[src/rtl/shape_sfr_initiator.sv]
// shape_sfr_initiator: issues write-then-verify or read-only-verify accesses to
// the shape processor's CTRL register and reports a status per command.
// CTRL is checked against a shadow of the value it should hold. Only the
// SHAPE [17:16] and OPERATION [4:0] fields are compared.
module shape_sfr_initiator #(
    parameter logic [31:0] CTRL_RESET_VALUE = 32'h0000_0000,
    parameter int          CNT_W            = 16
) (
    input  logic             clk,
    input  logic             rst,
    input  logic             cmd_valid,
    output logic             cmd_ready,
    input  logic             cmd_read_only,
    input  logic [1:0]       cmd_shape,
    input  logic [4:0]       cmd_operation,
    output logic             write,
    output logic [31:0]      write_data,
    output logic             read,
    input  logic [31:0]      read_data,
    input  logic             error,
    output logic             rsp_valid,
    input  logic             rsp_ready,
    output logic [1:0]       rsp_status,
    output logic             rsp_error,
    output logic [31:0]      rsp_ctrl,
    output logic [CNT_W-1:0] ok_count,
    output logic [CNT_W-1:0] mismatch_count
);

    localparam logic [2:0] S_IDLE  = 3'd0;
    localparam logic [2:0] S_WRITE = 3'd1;
    localparam logic [2:0] S_READ  = 3'd2;
    localparam logic [2:0] S_CHECK = 3'd3;
    localparam logic [2:0] S_RESP  = 3'd4;

    localparam logic [1:0] ST_OK       = 2'd0;
    localparam logic [1:0] ST_REJECTED = 2'd1;
    localparam logic [1:0] ST_MISMATCH = 2'd2;

    // Bits of CTRL that carry state: SHAPE and OPERATION. The rest are reserved.
    localparam logic [31:0] CMP_MASK = 32'h0003_001F;

    logic [2:0]       r_state;
    logic             r_read_only;
    logic [1:0]       r_shape;
    logic [4:0]       r_op;
    logic             r_err;
    logic [31:0]      r_shadow;
    logic [1:0]       r_rsp_status;
    logic             r_rsp_error;
    logic [31:0]      r_rsp_ctrl;
    logic [CNT_W-1:0] r_ok_cnt;
    logic [CNT_W-1:0] r_mis_cnt;

    logic             w_shape_legal;
    logic             w_shadow_upd;
    logic [31:0]      w_write_data;
    logic [31:0]      w_shadow_next;
    logic [31:0]      w_bit_diff;
    logic             w_mismatch;
    logic [1:0]       w_status;
    logic             w_out_en;

    // Only RECTANGLE (01) and TRIANGLE (10) are accepted by the processor.
    assign w_shape_legal = (r_shape == 2'b01) || (r_shape == 2'b10);
    assign w_write_data  = {14'b0, r_shape, 11'b0, r_op};

    // The processor drops an illegal-shape write entirely, so the shadow
    // follows only legal writes. Compare against the post-write expectation.
    assign w_shadow_upd  = !r_read_only && w_shape_legal;
    assign w_shadow_next = w_shadow_upd ? {r_shadow[31:18], r_shape, r_shadow[15:5], r_op}
                                        : r_shadow;

    generate
        for (genvar gi = 0; gi < 32; gi++) begin : g_cmp
            assign w_bit_diff[gi] = CMP_MASK[gi] & (read_data[gi] ^ w_shadow_next[gi]);
        end
    endgenerate

    assign w_mismatch = |w_bit_diff;
    assign w_status   = w_mismatch                          ? ST_MISMATCH :
                        (!r_read_only && !w_shape_legal)    ? ST_REJECTED : ST_OK;

    // Command sequencing: IDLE -> [WRITE] -> READ -> CHECK -> RESP -> IDLE
    always_ff @(posedge clk) begin
        if (rst) begin
            r_state     <= S_IDLE;
            r_read_only <= 1'b0;
            r_shape     <= 2'b00;
            r_op        <= 5'b0;
        end else begin
            case (r_state)
                S_IDLE: begin
                    if (cmd_valid) begin
                        r_read_only <= cmd_read_only;
                        r_shape     <= cmd_shape;
                        r_op        <= cmd_operation;
                        r_state     <= cmd_read_only ? S_READ : S_WRITE;
                    end
                end
                S_WRITE: r_state <= S_READ;
                S_READ:  r_state <= S_CHECK;
                S_CHECK: r_state <= S_RESP;
                S_RESP: begin
                    if (rsp_ready) begin
                        r_state <= S_IDLE;
                    end
                end
                default: r_state <= S_IDLE;
            endcase
        end
    end

    // Error flag is valid the cycle after the write strobe, i.e. during READ
    always_ff @(posedge clk) begin
        if (rst) begin
            r_err <= 1'b0;
        end else if (r_state == S_READ) begin
            r_err <= r_read_only ? 1'b0 : error;
        end
    end

    // Check result: shadow commit and response registers loaded at end of CHECK
    always_ff @(posedge clk) begin
        if (rst) begin
            r_shadow     <= CTRL_RESET_VALUE;
            r_rsp_status <= 2'b00;
            r_rsp_error  <= 1'b0;
            r_rsp_ctrl   <= 32'b0;
        end else if (r_state == S_CHECK) begin
            r_shadow     <= w_shadow_next;
            r_rsp_status <= w_status;
            r_rsp_error  <= r_err;
            r_rsp_ctrl   <= read_data;
        end
    end

    // Saturating statistics, updated together with the response
    always_ff @(posedge clk) begin
        if (rst) begin
            r_ok_cnt  <= '0;
            r_mis_cnt <= '0;
        end else if (r_state == S_CHECK) begin
            if (w_status == ST_MISMATCH) begin
                if (r_mis_cnt != '1) begin
                    r_mis_cnt <= r_mis_cnt + CNT_W'(1);
                end
            end else if (r_ok_cnt != '1) begin
                r_ok_cnt <= r_ok_cnt + CNT_W'(1);
            end
        end
    end

    // Every output is forced low while reset is asserted, whatever the state.
    assign w_out_en       = ~rst;
    assign cmd_ready      = w_out_en && (r_state == S_IDLE);
    assign write          = w_out_en && (r_state == S_WRITE);
    assign write_data     = write ? w_write_data : 32'b0;
    assign read           = w_out_en && (r_state == S_READ);
    assign rsp_valid      = w_out_en && (r_state == S_RESP);
    assign rsp_status     = w_out_en ? r_rsp_status : 2'b00;
    assign rsp_error      = w_out_en && r_rsp_error;
    assign rsp_ctrl       = w_out_en ? r_rsp_ctrl : 32'b0;
    assign ok_count       = w_out_en ? r_ok_cnt : '0;
    assign mismatch_count = w_out_en ? r_mis_cnt : '0;

endmodule

[config.mk]
export PLATFORM = ihp-sg13g2
export DESIGN_NAME = shape_sfr_initiator
export DESIGN_NICKNAME = d
export VERILOG_FILES = /design/src/rtl/shape_sfr_initiator.sv
export SDC_FILE = /design/constraint.sdc
export NUM_CORES = 1
export LEC_CHECK = 0
export BUFFER_PORTS_ARGS = -buffer_cell sg13g2_buf_2
export CORE_ASPECT_RATIO = 1.2
export CORE_MARGIN = 24
export CORE_UTILIZATION = 50
export CTS_CLUSTER_SIZE = 6
export DETAILED_ROUTE_END_ITERATION = 6
export PLACE_DENSITY = 0.77
export SYNTH_ARGS = -nofsm -noshare
export SYNTH_HDL_FRONTEND = slang
export SYNTH_SLANG_ARGS = --single-unit
[constraint.sdc]
create_clock -name clk -period 1.65 [get_ports clk]
set_input_delay 0.165 -clock clk [delete_from_list [all_inputs] [get_ports clk]]
set_output_delay 0.165 -clock clk [all_outputs]
set_load 0.1 [all_outputs]
==> results.json, run 1 <==
{
  "fillers": 842,
  "drt_wl_total_mm": 20.20,
  "cts_buffers": 17,
  "synthesis.area_um2": 8918,
  "syn_avg_cell_area_um2": 15.51,
  "clk_pin_slew_ns": 0.03,
  "area_growth_pct": 36.05,
  "synth_ff_type": "dfrbpq_1",
  "hold_path_end": "r_rsp_ctrl[15]",
  "grt_first_pass_wirelength_mm": 30.72,
  "grt_max_degree": 17,
  "dieWidth_um": 169.9,
  "critical_path_class": "flip-flop to flip-flop",
  "hpwl_mm": 16.62,
  "drv_slew": 0,
  "ys_seq_area_share_pct": 47.24,
  "hold_path_depth": 3,
  "wl_per_cell_um": 24.34,
  "hold_viol": 0,
  "relSlewSlack_pct": 79.96,
  "drive_gt1_share_pct": 19.52,
  "core_um2": 17440,
  "r2r_start": "r_shape[1]",
  "design_area_um2": 12130,
  "max_freq_ghz": 0.6271,
  "die_h_um": 194.3,
  "portBuffers": 122,
  "grt_overflow": 0,
  "cts.sinks": 86,
  "multiInputGateArea_um2": 3950,
  "cts-root-buf": "buf_8",
  "num_antenna_cells": 0,
  "initial_utilization_pct": 51.12,
  "layout_setup_ws_ns": 0.05537,
  "tritoncts": "done",
  "powerDensity_nw_per_um2": 458.4,
  "dpl_cell_area_um2": 11260,
  "violations": "max-fanout violations",
  "track_usage_pct": 8.317,
  "finalSetupViolCount": 0,
  "leakage_nw": 420.2,
  "drv_fanout": 1,
  "die-area_um2": 33010,
  "finalClockSkew_ns": 0.004211,
  "layout.nets": 867,
  "synth-seq-cells": 86,
  "rrSetupSlack_ns": 0.06,
  "start_kind": "flip-flop",
  "register_area_um2": 4217,
  "drtIter0Drc": 259,
  "ys_warn_count": 1,
  "tightest_slew_ns": 0.5024,
  "avgViaCountPerCell": 5.467,
  "h-tree-depth": 4,
  "syn_inst": 575,
  "ctsLongestPathBuffers": 2,
  "outcome": "complete, but fails checks",
  "cp-end-kind": "flip-flop",
  "gp_congestion": 0.5872,
  "drt.antenna.violating_nets": 0,
  "tap_cells": 0,
  "worstSkewPairLatency_ns": 0.30,
  "ys_types": 34,
  "place_ws_ns": -0.04164,
  "dr.pass1.iters": 4,
  "critPathRequiredTime_ns": 1.83,
  "r2r-end": "r_mis_cnt[10]",
  "min_period_over_period_pct": 96.64,
  "hold_start": "read_data[15]",
  "drcViolationCount": 0,
  "hold_class": "input port to flip-flop",
  "antenna_found_initial": 0,
  "max_cap_violations": 0,
  "vias": 4538,
  "hold_buffers": 0,
  "num_io_pins": 148,
  "grt_pass1_vias": 4554,
  "worstPathMaxFanout": 8,
  "min_period_ns": 1.595,
  "peakVddDrop_mv": 7.584,
  "rows": 38,
  "reg2reg_depth": 9,
  "arrival_ns": 1.77
}
==> layer usage <==
layer   wire length (um)  share of wire (%)  vias to the layer above  global-route usage (%)
Metal1                 -                  -                     2352                       -
Metal2             10430                 52                     2057                   21.39
Metal3              8996                 45                      129                   12.80
Metal4               777                3.8                        0                  0.1113
Metal5                 0                  0                        -                       0
==> kinds of logic after synthesis <==
group | after synthesis | share of synthesized area, %
AND/OR/NAND/NOR | 278 | 27.20
buffers and inverters | 87 | 8.586
flip-flops | 86 | 47.24
XOR/XNOR | 11 | 1.790
other | 2 | 0.1628
AO/OA/AOI/OAI | 77 | 8.077
multiplexers | 34 | 6.938
==> synth_stat cells, types with 2 or more instances <==
cell,n,area share [%]
dfrbpq_1,86,47
nand2_1,84,6.8
nor2b_1,58,5.9
buf_1,54,4.4
a21oi_1,53,5.4
nor2_1,40,3.3
mux2_1,33,6.7
inv_1,22,1.3
nand4_1,21,2.6
and2_1,20,2.0
o21ai_1,19,1.9
nor3_1,18,1.8
xor2_1,8,1.3
nand3_1,7,0.71
nor4_1,7,0.85
and4_1,6,0.98
nand2b_1,5,0.51
a221oi_1,3,0.49
buf_16,3,1.5
buf_2,3,0.31
buf_4,3,0.49
or3_1,3,0.43
xnor2_1,3,0.49
and3_1,2,0.28
buf_8,2,0.53
nand2_2,2,0.24
or2_1,2,0.20
or4_1,2,0.33
==> registers in the layout, summed over array words and instances, names as in the netlist, 2 cells and up <==
| name | count |
|---|---|
| r_rsp_status | 2 |
| r_shadow | 7 |
| r_state | 3 |
| r_ok_cnt | 16 |
| r_shape | 2 |
| r_op | 5 |
| r_mis_cnt | 16 |
| r_rsp_ctrl | 32 |
==> timing repair <==
action | in CTS | in global routing
setup buffers | 0 | 6
pin swaps | 1 | 5
resized for setup | 1 | 8
endpoints found under the hold margin | 0 | 0
setup endpoints to repair | 6 | 39
cloned | 0 | 0
==> per-stage QoR <==
stage | std cells | power, W | utilization, % | hold WS [ns] | setup TNS (ns)
after detailed placement | 797 | 0.003432 | 64.53 | 0.2902 | -0.1221
after CTS | 824 | 0.005572 | 69.15 | 0.02145 | 0
after global placement | 797 | 0.003417 | 64.53 | 0.2830 | 0
after global routing | 830 | 0.005705 | 69.55 | 0.02249 | -0.03500
after floorplan | 684 | 0.003329 | - | 0.2644 | -0.02288
final | 830 | 0.005562 | 69.55 | 0.04015 | 0
==> worst max-delay path, stage by stage, from the launching register on <==
cell	delay, ns
dfrbpq_2	0.21
xor2_1	0.16
buf_1	0.12
nand2_2	0.08
a221oi_1	0.22
and4_2	0.28
buf_8	0.11
buf_4	0.11
nor4_2	0.05
mux2_1	0.14
==> power by group <==
part | switching [W] | internal (W)
sequential | 0.0000251 | 0.00288
combinational | 0.000367 | 0.000150
clock | 0.000667 | 0.00147
total | 0.00106 | 0.00450
==> cell type report <==
cell class,instances,area share (%)
inverter,22,0.9870
timing repair buffer,184,18.44
clock buffer,17,6.176
tie,111,6.640
sequential,86,34.75
clock inverter,10,0.4486
multi-input combinational,400,32.56
==> worst max path at each step <==
stage	from	end	cells past startpoint
final	r_shape[1]	r_mis_cnt[10]	9
after global routing	r_shape[0]	r_ok_cnt[6]	8
after CTS	r_shape[1]	r_mis_cnt[10]	8
after detailed placement	r_shape[1]	r_mis_cnt[10]	8
after global placement	r_shape[1]	r_mis_cnt[10]	8
after floorplan	rst	cmd_ready	4
==> cell usage in the layout (no fill, tap or decap), types with 2 or more instances in the layout <==
cell type  instances
a21oi_1           53
a221oi_1           3
and2_1            20
and3_1             2
and4_1             4
and4_2             2
buf_1             49
buf_16            33
buf_2            114
buf_4              2
buf_8              3
dfrbpq_1          84
dfrbpq_2           2
inv_1             32
mux2_1            33
nand2_1           84
nand2_2            2
nand2b_1           5
nand3_1            7
nand4_1           21
nor2_1            40
nor2b_1           58
nor3_1            18
nor4_1             5
nor4_2             3
o21ai_1           19
or2_1              2
or3_1              3
or4_1              2
tiehi             86
tielo             25
xnor2_1            3
xor2_1             8
No activity file was read; power rests on OpenSTA's default activity.
==> run 2, diff against run 1 <==
- CTS_BUF_LIST: default -> sg13g2_buf_4
==> run 2 against run 1 <==
The flow still finishes with violations (max-fanout violations). Setup slack got worse by 0.012 ns. Power decreased by 23%. Non-clock buffer count increased by 1. Critical path depth decreased by 1. Via count decreased by 0.26%. Largest power group unchanged. Highest routed layer unchanged.
==> results.json, run 2 (synthesis results as in run 1) <==
{
  "outcome": "complete, but fails checks",
  "violations": "max-fanout violations",
  "initial_utilization_pct": 51.12,
  "hold_viol": 0,
  "cts.sinks": 86,
  "die-area_um2": 33010,
  "largest_registers": "r_rsp_ctrl: 32 flops, r_mis_cnt: 16 flops, r_ok_cnt: 16 flops",
  "worstPathMaxFanout": 5,
  "leakage_nw": 436.5,
  "worst_hold_slack_ns": 0.04370,
  "drt_wl_total_mm": 19.97,
  "p_int_w": 0.003417,
  "tritoncts": "done",
  "fillers": 872,
  "ctsLongestPathBuffers": 2,
  "dr.pass1.iters": 4,
  "drcViolationCount": 0,
  "tightest_slew_ns": 0.5028,
  "relSlewSlack_pct": 79.95,
  "hold_buffers": 0,
  "start_kind": "flip-flop",
  "powerDensity_nw_per_um2": 367.2,
  "peakVddDrop_mv": 6.004,
  "num_io_pins": 148,
  "max_freq_ghz": 0.6223,
  "wl_per_cell_um": 24.03,
  "die_h_um": 194.3,
  "critPathRequiredTime_ns": 1.83,
  "vias": 4526,
  "power.share.switching_pct": 20.17,
  "largest_reg_flops": 32,
  "grt_first_pass_wirelength_mm": 30.50,
  "portBuffers": 122,
  "layout.nets": 868,
  "top_layer": "Metal4",
  "cp-end-kind": "flip-flop",
  "avgViaCountPerCell": 5.446,
  "drive_gt1_share_pct": 19.61,
  "pwr-share-comb_pct": 12.2,
  "arrival_ns": 1.78,
  "min_period_ns": 1.607,
  "clk_pin_slew_ns": 0.05,
  "critical_path_class": "flip-flop to flip-flop",
  "wl_metal4_um": 631,
  "h-tree-depth": 4,
  "fin_util_pct": 66.84,
  "dieWidth_um": 169.9,
  "worstSkewPairLatency_ns": 0.29,
  "hpwl_mm": 16.62,
  "gp_congestion": 0.5872,
  "wl_metal3_mm": 8.930,
  "max_cap_violations": 0,
  "drv_slew": 0,
  "grt_max_degree": 17,
  "track_usage_pct": 8.245,
  "rows": 38,
  "drv_fanout": 1,
  "area_growth_pct": 30.74,
  "num_antenna_cells": 0,
  "tap_cells": 0,
  "cts-root-buf": "buf_4",
  "layout_commonest_cell": "buf_2",
  "wl_metal2_mm": 10.40,
  "finalClockSkew_ns": 0.004762,
  "rsz0062_at_grt": "yes",
  "clockPowerShare_pct": 20.2,
  "finalSetupViolCount": 0,
  "p_seq_share_pct": 67.6,
  "drt.antenna.violating_nets": 0,
  "grt_pass1_vias": 4570,
  "grt_overflow": 0,
  "min_period_over_period_pct": 97.40,
  "p_total_w": 0.004281,
  "mostFrequentLayoutCells": "114 x buf_2, 86 x tiehi, 84 x nand2_1, 84 x dfrbpq_1, 58 x nor2b_1",
  "antenna_found_initial": 0,
  "hold_class": "input port to flip-flop",
  "core_um2": 17440,
  "p_sw_w": 0.0008634,
  "cts_buffers": 17,
  "drtIter0Drc": 216,
  "top_register": "r_rsp_ctrl"
}
-- run 2: cell type report --
cell class / instances / area, um^2 / share of cell area (%)
tie: 111 / 805.6 / 6.909
timing repair buffer: 185 / 2277 / 19.53
inverter: 22 / 119.8 / 1.027
multi-input combinational: 400 / 3939 / 33.78
clock inverter: 10 / 54.43 / 0.4669
sequential: 86 / 4217 / 36.17
clock buffer: 17 / 246.8 / 2.116
-- run 2: power groups by stage --
stage	logic (W)	clock network [W]	registers, W
floorplan	0.000407	0	0.00292
global placement	0.000486	0	0.00293
detailed placement	0.000499	0	0.00293
CTS	0.000502	0.000892	0.00289
global route	0.000558	0.000966	0.00290
finish	0.000520	0.000865	0.00290
-- run 2: routing by layer --
layer,vias to the layer above,GRT usage [%]
Metal3,125,12.66
Metal4,0,0.1669
Metal1,2350,-
Metal2,2051,21.19
Metal5,-,0
-- run 2: critical path, cell delays in order (launching register included) --
cell,delay (ns)
dfrbpq_2,0.22
xor2_1,0.17
buf_1,0.12
nand2_2,0.08
a221oi_1,0.22
and4_2,0.28
buf_8,0.10
and4_1,0.15
mux2_1,0.16
-- run 2: stage by stage --
| stage | area, um^2 | setup TNS (ns) | setup slack (ns) | instances |
|---|---|---|---|---|
| 2_1_floorplan | 9720 | -0.02288 | -0.01144 | 684 |
| 3_3_place_gp | 11260 | 0 | 0.07394 | 797 |
| 3_5_place_dp | 11260 | -0.1221 | -0.04164 | 797 |
| 4_1_cts | 11580 | 0 | 0.01328 | 827 |
| 5_1_grt | 11660 | -0.03414 | -0.02063 | 831 |
| 6_report | 11660 | 0 | 0.04295 | 831 |
-- run 2: worst paths after layout --
kind | slack (ns) | depth (start not counted) | from | to
worst max register to register | 0.04 | 8 | r_shape[1] | r_ok_cnt[3]
worst max-delay path | 0.04 | 8 | r_shape[1] | r_ok_cnt[3]
worst min register to register | 0.30 | 2 | r_rsp_ctrl[2] | r_rsp_ctrl[2]
worst min-delay path | 0.04 | 3 | read_data[8] | r_rsp_ctrl[8]
-- run 2: timing repair --
action | 4_1_cts | 5_1_grt
setup endpoints to repair | 11 | 44
resized for setup | 1 | 12
endpoints found under the hold margin | 0 | 0
setup buffers | 3 | 4
pin swaps | 2 | 7
==> run 3, diff against run 2 <==
- PLACE_DENSITY: 0.77 -> 0.8
- clock period: 1.65 -> 1.33 ns (I/O delays scaled with it)
==> run 3 against run 2 <==
The run ends with max-fanout violations, negative setup slack unresolved. Die area unchanged. First-iteration DRC count up 21%. Combinational power up 55%. Critical path depth unchanged. Critical endpoint unchanged. Largest power group unchanged.
==> results.json, run 3 (synthesis results as in run 1) <==
{
  "outcome": "complete, but fails checks",
  "violations": "max-fanout violations, negative setup slack",
  "rows": 38,
  "min_period_ns": 1.481,
  "hold_path_depth": 3,
  "clk_pin_slew_ns": 0.05,
  "path_cells": "xor2_1 > buf_1 > nand2_2 > a221oi_1 > and4_2 > buf_8 > and4_1 > mux2_1",
  "layout_setup_ws_ns": -0.1507,
  "num_io_pins": 148,
  "reg2reg_depth": 8,
  "max_cap_violations": 0,
  "p_sw_w": 0.001138,
  "initial_utilization_pct": 51.12,
  "powerDensity_nw_per_um2": 421.6,
  "die_h_um": 194.3,
  "worstSkewPairLatency_ns": 0.30,
  "power.share.switching_pct": 20.68,
  "ctsLongestPathBuffers": 2,
  "mostFrequentLayoutCells": "122 x buf_2, 87 x buf_1, 86 x tiehi, 83 x nand2_1, 80 x dfrbpq_1",
  "pwr-share-comb_pct": 14.7,
  "area_growth_pct": 46.37,
  "design_area_um2": 13050,
  "critPathRequiredTime_ns": 1.52,
  "crit_path_max_incr_delay_ns": 0.26,
  "busiest_layer": "Metal2",
  "use_metal2_pct": 23.91,
  "p_int_w": 0.004365,
  "dpl_cell_area_um2": 11920,
  "layout.nets": 950,
  "grt_overflow": 0,
  "fin_util_pct": 74.83,
  "cts.sinks": 86,
  "finalClockSkew_ns": 0.006844,
  "rrSetupSlack_ns": -0.15,
  "layout_commonest_cell": "buf_2",
  "drv_slew": 0,
  "largest_reg_flops": 32,
  "gp_congestion": 0.5938,
  "top_register": "r_rsp_ctrl",
  "leakage_nw": 380.7,
  "arrival_ns": 1.67,
  "drt.antenna.violating_nets": 0,
  "dieWidth_um": 169.9,
  "vias": 4860,
  "start_kind": "flip-flop",
  "critPathSlowestCell": "and4_2",
  "finalSetupViolCount": 32,
  "dr.pass1.iters": 4,
  "clockPowerShare_pct": 20.1,
  "hold_viol": 0,
  "die-area_um2": 33010,
  "relSlewSlack_pct": 90.81,
  "tightest_slew_ns": 0.2303,
  "drv_fanout": 1,
  "cts-root-buf": "buf_4",
  "avgViaCountPerCell": 5.294,
  "core_um2": 17440,
  "drcViolationCount": 0,
  "h-tree-depth": 4,
  "wl_per_cell_um": 24.43,
  "drive_gt1_share_pct": 28.21,
  "tritoncts": "done",
  "peakVddDrop_mv": 19.31,
  "grt_max_degree": 17,
  "hold_class": "input port to flip-flop",
  "track_usage_pct": 9.009,
  "antenna_found_initial": 0,
  "min_period_over_period_pct": 111.3,
  "place_ws_ns": -0.1544,
  "cts_buffers": 17,
  "cp-end-kind": "flip-flop",
  "p_total_w": 0.005503,
  "grt_first_pass_wirelength_mm": 33.37,
  "worst_hold_slack_ns": 0.02568,
  "worstPathMaxFanout": 8,
  "drtIter0Drc": 261,
  "p_seq_share_pct": 65.2,
  "max_freq_ghz": 0.6753,
  "use_metal4_pct": 0.2782,
  "portBuffers": 122,
  "drt_wl_total_mm": 22.42,
  "tap_cells": 0,
  "fillers": 748,
  "grt_pass1_vias": 4870,
  "gr-usage-metal3_pct": 13.18,
  "largest_registers": "r_rsp_ctrl: 32 flops, r_mis_cnt: 16 flops, r_ok_cnt: 16 flops",
  "hpwl_mm": 17.49,
  "rsz0062_at_grt": "yes",
  "num_antenna_cells": 0,
  "critical_path_class": "flip-flop to flip-flop"
}
==> run 3: cell count changes in the layout (fill, tap and decap cells not counted), sizes merged <==
cell,before,now
inv,32,37
buf,202,258
dlygate4sd3,0,26
==> run 3: stage by stage <==
| stage | std cells | TNS (ns) |
|---|---|---|
| 2_1_floorplan | 684 | -1.563 |
| 3_3_place_gp | 839 | -1.495 |
| 3_5_place_dp | 840 | -2.501 |
| 4_1_cts | 900 | -2.691 |
| 5_1_grt | 918 | -6.386 |
| 6_report | 918 | -3.178 |
==> run 3: area by class of cell <==
cell class / count / area, um^2 / area share (%)
Multi-Input combinational cell: 400 / 4233 / 32.43
Clock inverter: 15 / 81.65 / 0.6255
Clock buffer: 17 / 246.8 / 1.890
Tie cell: 111 / 805.6 / 6.172
Inverter: 22 / 127.0 / 0.9730
Timing Repair Buffer: 267 / 3335 / 25.55
Sequential cell: 86 / 4224 / 32.36
==> run 3: repair_timing <==
action | in CTS | in global routing
hold endpoints to repair | 18 | 8
gates cloned | 0 | 0
setup buffers | 11 | 14
gates resized for setup | 18 | 29
setup endpoints to repair | 44 | 73
pin swaps | 11 | 10
hold buffers | 18 | 8
==> run 3: layer usage <==
metal | routed length [um] | vias up | share of wire (%)
Metal5 | 0 | - | 0
Metal4 | 909 | 0 | 4.1
Metal3 | 9136 | 151 | 41
Metal2 | 12380 | 2176 | 55
Metal1 | - | 2533 | -
==> run 3: power by group through the flow <==
stage	clock network, W	registers (W)	logic (W)
2_1_floorplan	0	0.00363	0.000521
3_3_place_gp	0	0.00363	0.000670
3_5_place_dp	0	0.00363	0.000686
4_1_cts	0.00114	0.00358	0.000738
5_1_grt	0.00126	0.00359	0.000862
6_report	0.00111	0.00359	0.000808
==> run 3: final timing paths <==
check,from,end
max,r_shape[0],r_ok_cnt[3]
min,error,r_err
max reg2reg,r_shape[0],r_ok_cnt[3]
min reg2reg,r_ok_cnt[8],r_ok_cnt[8]
==> run 3: critical path, delay by kind of cell, from the launching register on <==
family	cells	cell delay, ns
buf+inv	2	0.22
flops	1	0.21
xor+xnor	1	0.15
mux	1	0.16
simple gates	3	0.48
compound gates	1	0.17
